### config.mk
export PLATFORM = ihp-sg13g2
export DESIGN_NAME = fdiv_iter_flat
export DESIGN_NICKNAME = d
export VERILOG_FILES = /design/src/rtl/fdiv_iter_if.sv /design/src/rtl/fdiv_iter.sv /design/src/flat_wrapper.sv
export SDC_FILE = /design/constraint.sdc
export NUM_CORES = 1
export LEC_CHECK = 0
export ABC_AREA = 1
export BUFFER_PORTS_ARGS = -buffer_cell sg13g2_buf_2
export CAP_MARGIN = 0
export CORE_ASPECT_RATIO = 1.75
export CORE_MARGIN = 24
export CORE_UTILIZATION = 55
export DETAILED_ROUTE_END_ITERATION = 10
export PLACE_DENSITY = 0.89
export SETUP_SLACK_MARGIN = 0.5
export SYNTH_ARGS = -nofsm -noshare
export SYNTH_HDL_FRONTEND = slang
export SYNTH_SLANG_ARGS = --single-unit
### constraint.sdc
create_clock -name clk -period 4.3 [get_ports clk]
set_clock_uncertainty 0.15 [all_clocks]
set_input_delay 0.86 -clock clk [delete_from_list [all_inputs] [get_ports clk]]
set_output_delay 0.86 -clock clk [all_outputs]
set_load 0.02 [all_outputs]
### src/rtl/fdiv_iter_if.sv
// Start/done handshake bundle for the iterative FP divider.
// The optional abort signal exists only when FDIV_ABORT_EN is defined.
interface fdiv_iter_if #(
    parameter int exp  = 8,
    parameter int frac = 23
);
    localparam int width = exp + frac + 1;

    logic             start;
    logic [width-1:0] op_a;
    logic [width-1:0] op_b;
    logic             round_mode;
`ifdef FDIV_ABORT_EN
    logic             abort;
`endif
    logic             busy;
    logic             done;
    logic [width-1:0] result;
    logic [4:0]       flags;

`ifdef FDIV_ABORT_EN
    modport master (
        output start, op_a, op_b, round_mode, abort,
        input  busy, done, result, flags
    );
    modport slave (
        input  start, op_a, op_b, round_mode, abort,
        output busy, done, result, flags
    );
`else
    modport master (
        output start, op_a, op_b, round_mode,
        input  busy, done, result, flags
    );
    modport slave (
        input  start, op_a, op_b, round_mode,
        output busy, done, result, flags
    );
`endif
endinterface

### src/rtl/fdiv_iter.sv
// Multi-cycle IEEE-754 divider, radix-2 restoring, one quotient bit per clock.
// Define FDIV_ABORT_EN to add an abort input that cancels a running divide.
module fdiv_iter #(
    parameter int exp  = 8,
    parameter int frac = 23
) (
    input  logic       clk,
    input  logic       rst,
    fdiv_iter_if.slave io
);
    localparam int width = exp + frac + 1;
    localparam int N     = frac + 3;
    localparam int CW    = $clog2(N);
    localparam int EW    = exp + 2;
    localparam int MW    = frac + 1;
    localparam int RW    = frac + 2;

    localparam logic [EW-1:0] BIAS = EW'((1 << (exp - 1)) - 1);
    localparam logic [EW-1:0] EMAX = EW'((1 << exp) - 1);

    localparam logic [width-1:0] QNAN =
        {1'b0, {exp{1'b1}}, 1'b1, {(frac-1){1'b0}}};

    typedef enum logic [1:0] {
        S_IDLE,
        S_DIV,
        S_ROUND,
        S_DONE
    } state_t;

    state_t r_state;
    state_t w_next;

    logic            r_sign;
    logic            r_rm;
    logic [EW-1:0]   r_exp;
    logic [RW-1:0]   r_rem;
    logic [RW-1:0]   r_div;
    logic [N-1:0]    r_q;
    logic [CW-1:0]   r_cnt;
    logic [width-1:0] r_result;
    logic [4:0]      r_flags;

    logic [exp-1:0]  w_ea;
    logic [exp-1:0]  w_eb;
    logic [frac-1:0] w_fa;
    logic [frac-1:0] w_fb;
    logic w_a_zero, w_a_inf, w_a_nan;
    logic w_b_zero, w_b_inf, w_b_nan;
    logic w_sign;
    logic w_special;
    logic w_accept;
    logic w_abort;
    logic w_busy;

    logic [width-1:0] w_sp_res;
    logic [4:0]       w_sp_flg;

    logic [RW-1:0] w_sub;
    logic [RW-1:0] w_sel;
    logic [RW-1:0] w_rem_nxt;
    logic          w_qbit;

    logic [N-1:0]  w_norm;
    logic [EW-1:0] w_e1;
    logic [EW-1:0] w_e2;
    logic [MW-1:0] w_mant;
    logic [MW:0]   w_msum;
    logic [MW-1:0] w_mfin;
    logic w_guard, w_sticky, w_inc, w_inexact;
    logic w_ovf, w_unf;
    logic [width-1:0] w_rnd_res;
    logic [4:0]       w_rnd_flg;

    assign w_ea = io.op_a[width-2:frac];
    assign w_eb = io.op_b[width-2:frac];
    assign w_fa = io.op_a[frac-1:0];
    assign w_fb = io.op_b[frac-1:0];

    // Subnormals count as zero, so only the exponent field decides zero.
    assign w_a_zero = (w_ea == '0);
    assign w_b_zero = (w_eb == '0);
    assign w_a_inf  = (&w_ea) && (w_fa == '0);
    assign w_b_inf  = (&w_eb) && (w_fb == '0);
    assign w_a_nan  = (&w_ea) && (w_fa != '0);
    assign w_b_nan  = (&w_eb) && (w_fb != '0);

    assign w_sign    = io.op_a[width-1] ^ io.op_b[width-1];
    assign w_special = w_a_zero | w_b_zero | w_a_inf | w_b_inf |
                       w_a_nan | w_b_nan;

    assign w_busy   = (r_state == S_DIV) || (r_state == S_ROUND);
    assign w_accept = io.start &&
                      ((r_state == S_IDLE) || (r_state == S_DONE));

`ifdef FDIV_ABORT_EN
    assign w_abort = io.abort && w_busy;
`else
    assign w_abort = 1'b0;
`endif

    always_comb begin
        w_sp_res = '0;
        w_sp_flg = '0;
        if (w_a_nan || w_b_nan || (w_a_zero && w_b_zero) ||
            (w_a_inf && w_b_inf)) begin
            w_sp_res = QNAN;
            w_sp_flg = 5'b10000;
        end else if (w_a_inf) begin
            w_sp_res = {w_sign, {exp{1'b1}}, {frac{1'b0}}};
        end else if (w_b_zero) begin
            w_sp_res = {w_sign, {exp{1'b1}}, {frac{1'b0}}};
            w_sp_flg = 5'b01000;
        end else begin
            w_sp_res = {w_sign, {(width-1){1'b0}}};
        end
    end

    assign w_qbit    = (r_rem >= r_div);
    assign w_sub     = r_rem - r_div;
    assign w_sel     = w_qbit ? w_sub : r_rem;
    assign w_rem_nxt = w_sel << 1;

    always_comb begin
        w_norm    = r_q[N-1] ? r_q : {r_q[N-2:0], 1'b0};
        w_e1      = r_q[N-1] ? r_exp : r_exp - EW'(1);
        w_mant    = w_norm[N-1 -: MW];
        w_guard   = w_norm[1];
        w_sticky  = w_norm[0] | (|r_rem);
        w_inc     = ~r_rm & w_guard & (w_sticky | w_mant[0]);
        w_msum    = {1'b0, w_mant} + {{MW{1'b0}}, w_inc};
        w_e2      = w_msum[MW] ? w_e1 + EW'(1) : w_e1;
        w_mfin    = w_msum[MW] ? w_msum[MW:1] : w_msum[MW-1:0];
        w_inexact = w_guard | w_sticky;
        w_ovf     = !w_e2[EW-1] && (w_e2 >= EMAX);
        w_unf     = w_e2[EW-1] || (w_e2 == '0);
        w_rnd_res = {r_sign, w_e2[exp-1:0], w_mfin[frac-1:0]};
        w_rnd_flg = {4'b0000, w_inexact};
        if (w_ovf) begin
            w_rnd_flg = 5'b00101;
            if (r_rm)
                w_rnd_res = {r_sign, {(exp-1){1'b1}}, 1'b0, {frac{1'b1}}};
            else
                w_rnd_res = {r_sign, {exp{1'b1}}, {frac{1'b0}}};
        end else if (w_unf) begin
            w_rnd_flg = 5'b00011;
            w_rnd_res = {r_sign, {(width-1){1'b0}}};
        end
    end

    always_comb begin
        w_next = r_state;
        unique case (r_state)
            S_IDLE, S_DONE: begin
                if (w_accept)
                    w_next = w_special ? S_DONE : S_DIV;
                else
                    w_next = S_IDLE;
            end
            S_DIV: begin
                if (w_abort)
                    w_next = S_IDLE;
                else if (r_cnt == '0)
                    w_next = S_ROUND;
            end
            S_ROUND: begin
                w_next = w_abort ? S_IDLE : S_DONE;
            end
            default: w_next = S_IDLE;
        endcase
    end

    always_ff @(posedge clk or posedge rst) begin
        if (rst)
            r_state <= S_IDLE;
        else
            r_state <= w_next;
    end

    always_ff @(posedge clk or posedge rst) begin
        if (rst) begin
            r_sign   <= 1'b0;
            r_rm     <= 1'b0;
            r_exp    <= '0;
            r_rem    <= '0;
            r_div    <= '0;
            r_q      <= '0;
            r_cnt    <= '0;
            r_result <= '0;
            r_flags  <= '0;
        end else if (w_accept) begin
            r_sign <= w_sign;
            r_rm   <= io.round_mode;
            if (w_special) begin
                r_result <= w_sp_res;
                r_flags  <= w_sp_flg;
            end else begin
                r_exp <= {2'b00, w_ea} - {2'b00, w_eb} + BIAS;
                r_rem <= {1'b0, 1'b1, w_fa};
                r_div <= {1'b0, 1'b1, w_fb};
                r_q   <= '0;
                r_cnt <= CW'(N - 1);
            end
        end else if (r_state == S_DIV && !w_abort) begin
            r_rem <= w_rem_nxt;
            r_q   <= {r_q[N-2:0], w_qbit};
            r_cnt <= r_cnt - CW'(1);
        end else if (r_state == S_ROUND && !w_abort) begin
            r_result <= w_rnd_res;
            r_flags  <= w_rnd_flg;
        end
    end

    assign io.busy   = w_busy;
    assign io.done   = (r_state == S_DONE);
    assign io.result = r_result;
    assign io.flags  = r_flags;
endmodule

### src/flat_wrapper.sv
// flat-port wrapper written by rule: the top's interface ports become plain ports
module fdiv_iter_flat 
#(
    parameter int exp  = 8,
    parameter int frac = 23
)
  (clk, rst, io_start, io_op_a, io_op_b, io_round_mode, io_busy, io_done, io_result, io_flags);
  fdiv_iter_if #(.exp(exp), .frac(frac)) io_i ();
  input  logic clk;
  input  logic rst;
  input wire logic [$bits(io_i.start)-1:0] io_start;
  input wire logic [$bits(io_i.op_a)-1:0] io_op_a;
  input wire logic [$bits(io_i.op_b)-1:0] io_op_b;
  input wire logic [$bits(io_i.round_mode)-1:0] io_round_mode;
  output wire logic [$bits(io_i.busy)-1:0] io_busy;
  output wire logic [$bits(io_i.done)-1:0] io_done;
  output wire logic [$bits(io_i.result)-1:0] io_result;
  output wire logic [$bits(io_i.flags)-1:0] io_flags;
  assign io_i.start = io_start;
  assign io_i.op_a = io_op_a;
  assign io_i.op_b = io_op_b;
  assign io_i.round_mode = io_round_mode;
  assign io_busy = io_i.busy;
  assign io_done = io_i.done;
  assign io_result = io_i.result;
  assign io_flags = io_i.flags;
  fdiv_iter #(.exp(exp), .frac(frac)) u_core (.clk(clk), .rst(rst), .io(io_i));
endmodule
# Word level (Yosys, flattened, before mapping)
# Index checks and enable logic that the tools add are counted.
[totals] regBits=131 in_bits=68 output_inout_bits=39 wordCells=109
[classes] n_addsub=7 n_lt_le_gt_ge=2 eq_ne=7 n_mux=37 n_bitwise=13 reduce_logical=33
[op_table] cell="32-bit 2-to-1 mux" count=5
[op_table] cell="31-bit 2-to-1 mux" count=4
[op_table] cell="26-bit 2-to-1 mux" count=4
[op_table] cell="25-bit 2-to-1 mux" count=3
[op_table] cell="5-bit 2-to-1 mux" count=10
[op_table] cell="24-bit 2-to-1 mux" count=2
[op_table] cell="23-bit logical NOT" count=2
[op_table] cell="23-bit nonzero test" count=2
[op_table] cell="24-bit by 1-bit adder with 25-bit output" count=1
[op_table] cell="25-bit by 24-bit >= comparator with 1-bit output" count=1
[op_table] cell="25-bit OR reduction" count=1
[op_table] cell="24-bit subtractor" count=1
[op_table] cell="23-bit 2-to-1 mux" count=1
[op_table] cell="10-bit 2-to-1 mux" count=2
[op_table] cell="8-bit logical NOT" count=2
[op_table] cell="8-bit AND reduction" count=2
[op_table] cell="10-bit by 1-bit adder with 10-bit output (second input constant)" count=1
[op_table] cell="10-bit by 7-bit adder with 10-bit output (second input constant)" count=1
[op_table] cell="10-bit by 8-bit >= comparator with 1-bit output (second input constant)" count=1
[op_table] cell="10-bit logical NOT" count=1
[op_table] cell="10-bit by 1-bit subtractor with 10-bit output (second input constant)" count=1
[op_table] cell="8-bit by 8-bit subtractor with 9-bit output" count=1
[op_table] cell="1-bit logical AND" count=8
[op_table] cell="2-bit 2-to-1 mux" count=4
[op_table] cell="19 further kinds" count=38

# Depth between registers and ports, before layout
# Gate-level depths: netlist of the first run.
[logic_depth] word_depth=13 depth_mapped=33 ltp_nobuf=32

# Least setup slack after synthesis of the first run
# No wires, ideal clock.
[synth_timing] path_type="register to register" startpoint="register u_core.r_q[25]" endpoint="register u_core.r_result[0] (netlist: u_core.io.result[0])" arrival_time_ps=2716 setup_slack_ps=1311 path_stages_with_launch=29 n_path_buf=4 cell_sequence="dfrbpq_1 -> buf_8 -> o21ai_1 -> nand2_2 -> nor2_2 -> nand2_2 -> nor2_2 -> nand2_2 -> nor2_2 -> nand2_2 -> nor2_2 -> nand2_2 -> nor2_2 -> nand2_2 -> nor2_2 -> nand2_2 -> nor3_2 -> nand4_1 -> nor2_2 -> nand2b_2 -> nor2_2 -> nand3_1 -> xnor2_1 -> and2_1 -> buf_4 -> buf_4 -> buf_2 -> nand4_1 -> a21oi_2"
[synth_via] elab_chain_cells=13 word_cells_on_any_way=20
[synth_lines] item="from (decl)" line_no="fdiv_iter.sv:39" rtl="logic [N-1:0] r_q;"
[synth_lines] item="from (signal assigned)" line_no="fdiv_iter.sv:206" rtl="r_q <= {r_q[N-2:0], w_qbit};"
[synth_lines] item="branches (longest 9 deep; another with 24-bit by 1-bit adder with 25-bit output)"
[synth_lines] item="31-bit 2-to-1 mux *" line_no="fdiv_iter.sv:139" rtl="if (w_ovf) begin"
[synth_lines] item="32-bit 2-to-1 mux *" line_no="fdiv_iter.sv:208" rtl="end else if (r_state == S_ROUND && !w_abort) begin"
[synth_lines] item="32-bit 2-to-1 mux *" line_no="fdiv_iter.sv:204" rtl="end else if (r_state == S_DIV && !w_abort) begin"
[synth_lines] item="32-bit 2-to-1 mux *" line_no="fdiv_iter.sv:191" rtl="end else if (w_accept) begin"
[synth_lines] item="to (signal assigned)" line_no="fdiv_iter.sv:195" rtl="r_result <= w_sp_res;"
[synth_lines] item="to (signal assigned)" line_no="fdiv_iter.sv:209" rtl="r_result <= w_rnd_res;"
[synth_lines] item="to (decl)" line_no="fdiv_iter.sv:41" rtl="logic [width-1:0] r_result;"
# Mark *: on every way between the ends. The select of a mux whose other input is x is not followed.
# A chain may end at the register's enable or synchronous reset.

# Final worst setup path of the first run
[layout_timing] startpoint="register u_core.r_q[25]" endpoint="register u_core.r_result[20] (netlist: u_core.io.result[20])"
# The elaborated chain is that of the path after synthesis.

==> out/results.ini, run 1 <==
[clock_tree]
clk_latency_ps=370
holdBufCountCts=0
cts_buffer_depth=3
cts_tree=done
cts_sinks=131
clock-root-buffer=buf_8
htree_levels=5
cts_buffers=49
clk_pin_slew_ps=20

[worst_setup_path]
r2r_cells=33
crit_arrival_ps=4000
critPathRequiredTime_ps=4390
critPathMostFrequentCell=nand2_2
crit_path_start=u_core.r_q[25]$_DFFE_PP0P_
r2r-start=u_core.r_q[25]$_DFFE_PP0P_
crit_fanout=7
crit_path_start_kind=register
rrSetupSlack_ps=380
slowest_delay_ps=210
path_class=reg -> reg
slowest_stage=dfrbpq_2
end_kind=register
r2r_end=u_core.io.result[20]$_DFFE_PP0P_

[floorplanning]
rows=58
die_area_um2=47500
initial_core_util_pct=55.9
num_io_pins=107
tap_cells=0
die_w_um=175
core_um2=27900
die_h_um=271

[sta]
period_share_pct=91.1
period_minus_slack_ps=3920
max-slew-margin-rel_pct=83.1
fin_setup_tns_ps=0
finalSetupViolations=0
hold_violations=0
slew_violations=0
worst_pin_slew_ps=425
fin_hold_ws_ps=147
fmax_mhz=255
drv_fanout=1
rsz0062_at_grt=yes

[synthesis]
synth_ff_type=dfrbpq_1
synth_top_area_share_pct=41.2
synth_seq_cells=131
netlist_area_um2=15600
synth_area_per_cell_um2=13.3
synth_area_leaders=dfrbpq_1, nand2_1, nor2_1
synth_comb_area_leader=simple AND/OR/NAND/NOR gates
muxShareOfSynthArea_pct=1.05
synth_cell_types=32
synthXorXnorAreaFrac_pct=7.26
synth_warnings=1
syn-instance-count=1175
ys_seq_area_share_pct=41.2
syn_nets=1243
synth-compound-area-share_pct=13.3
synth_simple_gate_area_share_pct=28.8
synth_top_area_cell=dfrbpq_1

[route]
ant_nets=0
totalWireLength_mm=37.8
viasPerCell=6.45
drt_iter0_drc=735
drtPass1Iterations=5
vias=9307
post_drt_wl_per_cell_um=26.2
drc=0

[finish]
final_util_pct=67.8
area_growth_pct=21.3
nets=1510
drive_above_1_share_pct=15.9
n_fill_cell=1307
n_antenna_cell=0

[place]
io_buffer_count=106
hpwl_mm=26.4
gp_congestion=0.515

[min_path]
min-delay-start=u_core.io.flags[1]$_DFFE_PP0P_
holdPathStages=2
hold_end=u_core.io.flags[1]$_DFFE_PP0P_
hold_class=reg -> reg

[global_route]
grt_antenna_before_repair=0
grt_pass1_wl_mm=53.1
metal2_usage_pct=27.7
grt_overflow=0
busiest_layer=Metal2
grt_max_degree=17
grt_use_total_pct=9.69
grt_pass1_vias=8068
metal3_usage_pct=11.9
grt_util_metal4_pct=1.21

[pwr]
irDropWorstVdd_uv=5690
p_leak_uw=0.700
power.total_uw=6930
power.density_nw_per_um2=367

[outcome]
status=complete, but fails checks
violations=max-fanout violations

[run]
timing.max_cap.violations=0

[sequential cells by signal, summed over array words and instances (netlist names)]
name              count
u_core.io.result     32
u_core.r_q           26
u_core.r_rem         25
u_core.r_div         24
u_core.r_exp         10
u_core.io.flags       5
u_core.r_cnt          5
u_core.r_state        2
u_core.r_rm           1
u_core.r_sign         1
[worst max-delay path, delay by kind of cell, from the launching register on]
kind	cells	cell delay (ps)
buf+inv	6	610
flops	1	210
simple gates	23	2350
compound gates	4	460
[power breakdown]
| part | total, uW | switching [uW] | internal, uW |
|---|---|---|---|
| combinational | 2710 | 1690 | 1020 |
| sequential | 2650 | 241 | 2410 |
| clock | 1570 | 466 | 1100 |
| total | 6930 | 2400 | 4530 |
[cells in the final DEF, fill, tap and decap left out, types with 14 or more instances in the layout]
master and n:
o21ai_1 92, xor2_1 24, inv_1 155, nor4_1 17
a21oi_1 84, dfrbpq_1 130, buf_1 143, buf_16 16
xnor2_1 54, nand2_2 14, nand2_1 204, nor2_1 134
nor2b_1 17, a21oi_2 21, nand4_1 39, nand2b_1 27
buf_2 114, buf_8 38, nand3_1 49
[layout make-up]
type | instances | area (um2) | share of cell area, %
Clock buffer | 49 | 1500 | 7.96
Timing Repair Buffer | 264 | 2220 | 11.7
Inverter | 155 | 856 | 4.53
Clock inverter | 3 | 16.3 | 0.0864
Sequential cell | 131 | 6420 | 34.0
Multi-Input combinational cell | 841 | 7890 | 41.7
[worst max-delay path by stage]
stage,end,cells after the start
final,u_core.io.result[20]$_DFFE_PP0P_,33
after global routing,u_core.io.result[20]$_DFFE_PP0P_,33
after CTS,u_core.io.result[12]$_DFFE_PP0P_,38
after detailed placement,u_core.io.result[9]$_DFFE_PP0P_,26
after global placement,u_core.io.result[15]$_DFFE_PP0P_,29
after floorplan,u_core.io.flags[0]$_DFFE_PP0P_,1
[metal layers]
layer	share of wire (%)	vias up	wire (um)
Metal3	34	712	12900
Metal4	14	4	5150
Metal1	-	4441	-
Metal2	52	4150	19700
Metal5	0.019	-	7
[cell usage after synthesis (all sizes together) (6+ instances only)]
master    n
a21o      9
a21oi   105
a22oi     6
buf      48
dfrbpq  131
inv     155
mux2      9
nand2   218
nand2b   28
nand3    49
nand4    39
nor2    146
nor2b    18
nor3     16
nor4     17
o21ai    92
xnor2    54
xor2     24
[per-stage QoR]
stage / worst slack (ps) / cell area, um2 / instances
2_1_floorplan: 843 / 15600 / 1175
3_3_place_gp: 514 / 16700 / 1318
3_5_place_dp: 344 / 16700 / 1318
4_1_cts: 494 / 18400 / 1384
5_1_grt: 157 / 18900 / 1443
6_report: 383 / 18900 / 1443
[logic make-up (layout without fill, tap and decap cells)]
logic type,count (synthesis),after routing
simple gates,542,542
compound gates,212,212
buf+inv,203,471
flops,131,131
xor+xnor,78,78
mux,9,9
[repair_timing]
item | in CTS | in global routing
hold endpoints to repair | 0 | 0
resized for setup | 5 | 26
setup buffers | 14 | 59
endpoints found under the setup margin | 28 | 39
pin swaps | 3 | 12
Note: power is estimated with default switching activity, not from simulation.
==> run 2, diff against run 1 <==
- CORE_UTILIZATION: 55 -> 28
- PLACE_DENSITY: 0.89 -> 0.58
- clock period: 4.3 -> 3.6 ns (I/O delays scaled with it)
==> out/results.ini, run 2 (synthesized netlist as in run 1, its figures left out) <==
[run]
timing.max_cap.violations=0

[sta]
period_share_pct=96.1
hold_violations=0
worst_pin_slew_ps=400
rsz0062_at_grt=yes
slew_violations=0
max-slew-margin-rel_pct=84.0
drv_fanout=1
finalSetupViolations=0
period_minus_slack_ps=3460
fin_hold_ws_ps=145
fmax_mhz=289

[floorplanning]
die_area_um2=81500
tap_cells=0
num_io_pins=107
die_h_um=360
initial_core_util_pct=28.6
core_um2=54500
die_w_um=226
rows=81

[clock_tree]
cts_buffers=49
clock-root-buffer=buf_16
clk_pin_slew_ps=20
cts_sinks=131
cts_tree=done
htree_levels=5
cts_buffer_depth=3
clk_latency_ps=290
holdBufCountCts=0

[worst_setup_path]
slowest_stage=dfrbpq_2
r2r-start=u_core.r_q[25]$_DFFE_PP0P_
path_class=reg -> reg
critPathRequiredTime_ps=3610
r2r_cells=40
crit_arrival_ps=3470
crit_path_start=u_core.r_q[25]$_DFFE_PP0P_
crit_fanout=6
endpoint=u_core.io.result[2]$_DFFE_PP0P_
end_kind=register
crit_path_start_kind=register
r2r_end=u_core.io.result[2]$_DFFE_PP0P_
rrSetupSlack_ps=140
slowest_delay_ps=200

[min_path]
hold_class=reg -> reg

[place]
dp_cells=1332
hpwl_mm=29.3
gp_congestion=0.506
io_buffer_count=106

[global_route]
grt_use_total_pct=6.21
grt_pass1_wl_mm=58.3
grt_antenna_before_repair=0
grt_max_degree=17
grt_pass1_vias=8486
grt_overflow=0

[finish]
final_cells=1504
final_cell_mix=nand2_1, buf_2, inv_1
mostFrequentLayoutCell=nand2_1
n_antenna_cell=0
largest_reg_flops=32
area_growth_pct=32.5
nets=1571
drive_above_1_share_pct=21.3

[route]
post_drt_wl_per_cell_um=25.9
metal2_length_mm=22.4
ant_nets=0
totalWireLength_mm=39.0
drtPass1Iterations=5
viasPerCell=5.89
drc=0
drt_iter0_drc=570
metal4RoutedLength_mm=2.16
dr_wl_metal3_mm=14.4
vias=8860

[outcome]
status=complete, but fails checks
violations=max-fanout violations

[pwr]
power.total_uw=9380
irDropWorstVdd_uv=5260
power.density_nw_per_um2=454
p_leak_uw=2.25

==> run 2: power breakdown <==
group / switching [uW] / internal, uW / total [uW]
Combinational: 2070 / 1500 / 3560
Clock: 678 / 1970 / 2650
Sequential: 280 / 2880 / 3160
Total: 3030 / 6350 / 9380
==> run 2: worst min-delay path by stage <==
stage,startpoint,to,cells past startpoint
2_1_floorplan,u_core.r_q[24]$_DFFE_PP0P_,u_core.r_q[24]$_DFFE_PP0P_,2
3_3_place_gp,u_core.r_q[24]$_DFFE_PP0P_,u_core.r_q[24]$_DFFE_PP0P_,2
3_5_place_dp,u_core.r_q[24]$_DFFE_PP0P_,u_core.r_q[24]$_DFFE_PP0P_,2
4_1_cts,u_core.r_q[24]$_DFFE_PP0P_,u_core.r_q[24]$_DFFE_PP0P_,2
5_1_grt,u_core.r_q[24]$_DFFE_PP0P_,u_core.r_q[24]$_DFFE_PP0P_,2
6_report,u_core.r_q[24]$_DFFE_PP0P_,u_core.r_q[24]$_DFFE_PP0P_,2
==> run 2: worst max-delay path, delay by kind of cell, from the launching register on <==
family	cells	cell delay, ps
xor+xnor	1	80
compound gates	2	200
flops	1	200
buf+inv	33	2270
simple gates	4	420
==> run 2: per-stage QoR <==
stage | utilization [%] | setup slack (ps) | instance area, um2 | TNS, ps
after floorplan | - | 611 | 15600 | 0
after global placement | 31.0 | -205 | 16900 | -4030
after CTS | 36.6 | 485 | 19900 | 0
final | 37.9 | 141 | 20700 | 0
after global routing | 37.9 | -48.2 | 20700 | -48.2
after detailed placement | 31.0 | -244 | 16900 | -6300
==> run 2: timing repair <==
action	CTS	global route
gates resized for setup	27	106
setup endpoints to repair	99	82
pin swaps	19	53
cloned	0	0
endpoints found under the hold margin	0	0
setup buffers	91	29
==> run 2: routing by layer <==
metal	part of all wire [%]	vias to the layer above	track usage, %
Metal3	37	281	8.25
Metal5	0	-	0
Metal1	-	4567	-
Metal4	5.5	0	0.248
Metal2	58	4012	17.3
==> run 2: layout make-up <==
| type | count | area [um2] |
|---|---|---|
| repair buffers | 325 | 3120 |
| fillers | 3507 | 33900 |
| inverters | 155 | 864 |
| clock inverters | 3 | 16.3 |
| multi-input cells | 841 | 8020 |
| clock buffers | 49 | 2220 |
| flip-flops and latches | 131 | 6420 |
==> run 3, diff against run 2 <==
- clock period: 3.6 -> 3.15 ns (I/O delays scaled with it)
==> out/results.ini, run 3 (synthesized netlist as in run 1, its figures left out) <==
[floorplanning]
core_um2=54500
rows=81
num_io_pins=107
die_h_um=360
die_area_um2=81500
initial_core_util_pct=28.6
die_w_um=226
tap_cells=0

[place]
dpl_worst_slack_ps=-211
gp_congestion=0.508
io_buffer_count=106
hpwl_mm=29.1

[worst_setup_path]
path_class=reg -> reg
rrSetupSlack_ps=-250
r2r_end=u_core.io.flags[0]$_DFFE_PP0P_
critical_path.top_delay_family=buffers and inverters
critPathMostFrequentCell=buf_1
crit_arrival_ps=3420
crit_path_start_kind=register
slowest_stage=dfrbpq_2
crit_fanout=3
slowest_delay_ps=190
end_kind=register
critPathRequiredTime_ps=3170
r2r-start=u_core.r_q[25]$_DFFE_PP0P_
r2r_cells=44
worst-path-buf-inv=38

[finish]
drive_above_1_share_pct=24.1
final_util_pct=39.2
nets=1617
final_cell_mix=buf_1, nand2_1, inv_1
area_growth_pct=37.0
largest_reg_flops=32
mostFrequentLayoutCell=buf_1
n_antenna_cell=0

[sta]
hold_violations=0
max-slew-margin-rel_pct=82.5
slew_violations=0
rsz0062_at_grt=yes
period_share_pct=108
worst_pin_slew_ps=438
fmax_mhz=294
fin_setup_tns_ps=-349
finalWorstSetupSlack_ps=-251
fin_hold_ws_ps=145
period_minus_slack_ps=3400
finalSetupViolations=6
drv_fanout=1

[clock_tree]
cts_buffer_depth=3
cts_buffers=49
cts_sinks=131
clk_pin_slew_ps=20
cts_tree=done
clock-root-buffer=buf_16
htree_levels=5
clk_latency_ps=290

[min_path]
hold_class=reg -> reg
hold_end=u_core.r_cnt[2]$_DFFE_PP0P_
min-delay-start=u_core.r_cnt[2]$_DFFE_PP0P_
holdPathStages=2

[route]
post_drt_wl_per_cell_um=25.0
ant_nets=0
viasPerCell=5.73
vias=8880
drt_iter0_drc=530
drc=0
drtPass1Iterations=5
totalWireLength_mm=38.7

[pwr]
p_leak_uw=2.22
power.density_nw_per_um2=528
power.total_uw=11300
irDropWorstVdd_uv=16900

[global_route]
grt_overflow=0
grt_use_total_pct=6.13
grt_pass1_wl_mm=57.2
grt_max_degree=17
grt_antenna_before_repair=0
grt_pass1_vias=8372

[outcome]
violations=max-fanout violations, negative setup slack
status=complete, but fails checks

[run]
timing.max_cap.violations=0

## run 3: per-layer routing
metal	GRT usage, %	vias to the layer above	routed length (um)	part of all wire (%)
Metal5	0	-	0	0
Metal4	0.227	0	1410	3.6
Metal2	17.0	3991	22900	59
Metal3	8.17	233	14400	37
Metal1	-	4656	-	-
## run 3: power by group
group,total (uW),internal (uW),switching [uW]
Combinational,4650,2080,2570
Clock,3010,2250,758
Sequential,3630,3300,332
## run 3: final cells by class
type	count	area, um2
clock buffer	49	2220
clock inverter	3	16.3
fill	3470	33200
inverter	155	871
multi-input combinational	841	8200
sequential	131	6430
timing repair buffer	371	3630
## run 3: worst max path at each step
stage	start	to	slack, ps	depth (start not counted)
global placement	io_op_b[10]	u_core.r_div[22]$_DFFE_PP0P_	-200	15
finish	u_core.r_q[25]$_DFFE_PP0P_	u_core.io.flags[0]$_DFFE_PP0P_	-250	44
floorplan	u_core.r_q[0]$_DFFE_PP0P_	u_core.io.result[0]$_DFFE_PP0P_	230	30
CTS	u_core.r_div[0]$_DFFE_PP0P_	u_core.r_rem[4]$_DFFE_PP0P_	110	33
detailed placement	io_op_b[10]	u_core.r_div[22]$_DFFE_PP0P_	-210	15
global route	u_core.r_q[25]$_DFFE_PP0P_	u_core.io.flags[0]$_DFFE_PP0P_	-400	44
## run 3: per-stage QoR
step,cell area (um2),std cells
3_3_place_gp,17200,1359
5_1_grt,21400,1550
3_5_place_dp,17200,1359
4_1_cts,20200,1506
6_report,21400,1550
2_1_floorplan,15700,1175
## run 3: worst reg2reg max path: cells and delay by family (launching register included)
kind / cells / stage delay, ps
AO/OA/AOI/OAI: 2 / 150
buffers and inverters: 38 / 2530
AND/OR/NAND/NOR: 4 / 260
flip-flops: 1 / 190
## run 3: timing repair
action	CTS	global route
hold buffers	0	0
setup buffers	95	44
gates resized for setup	27	158
pin swaps	26	52
setup endpoints to repair	125	123
endpoints found under the hold margin	0	0
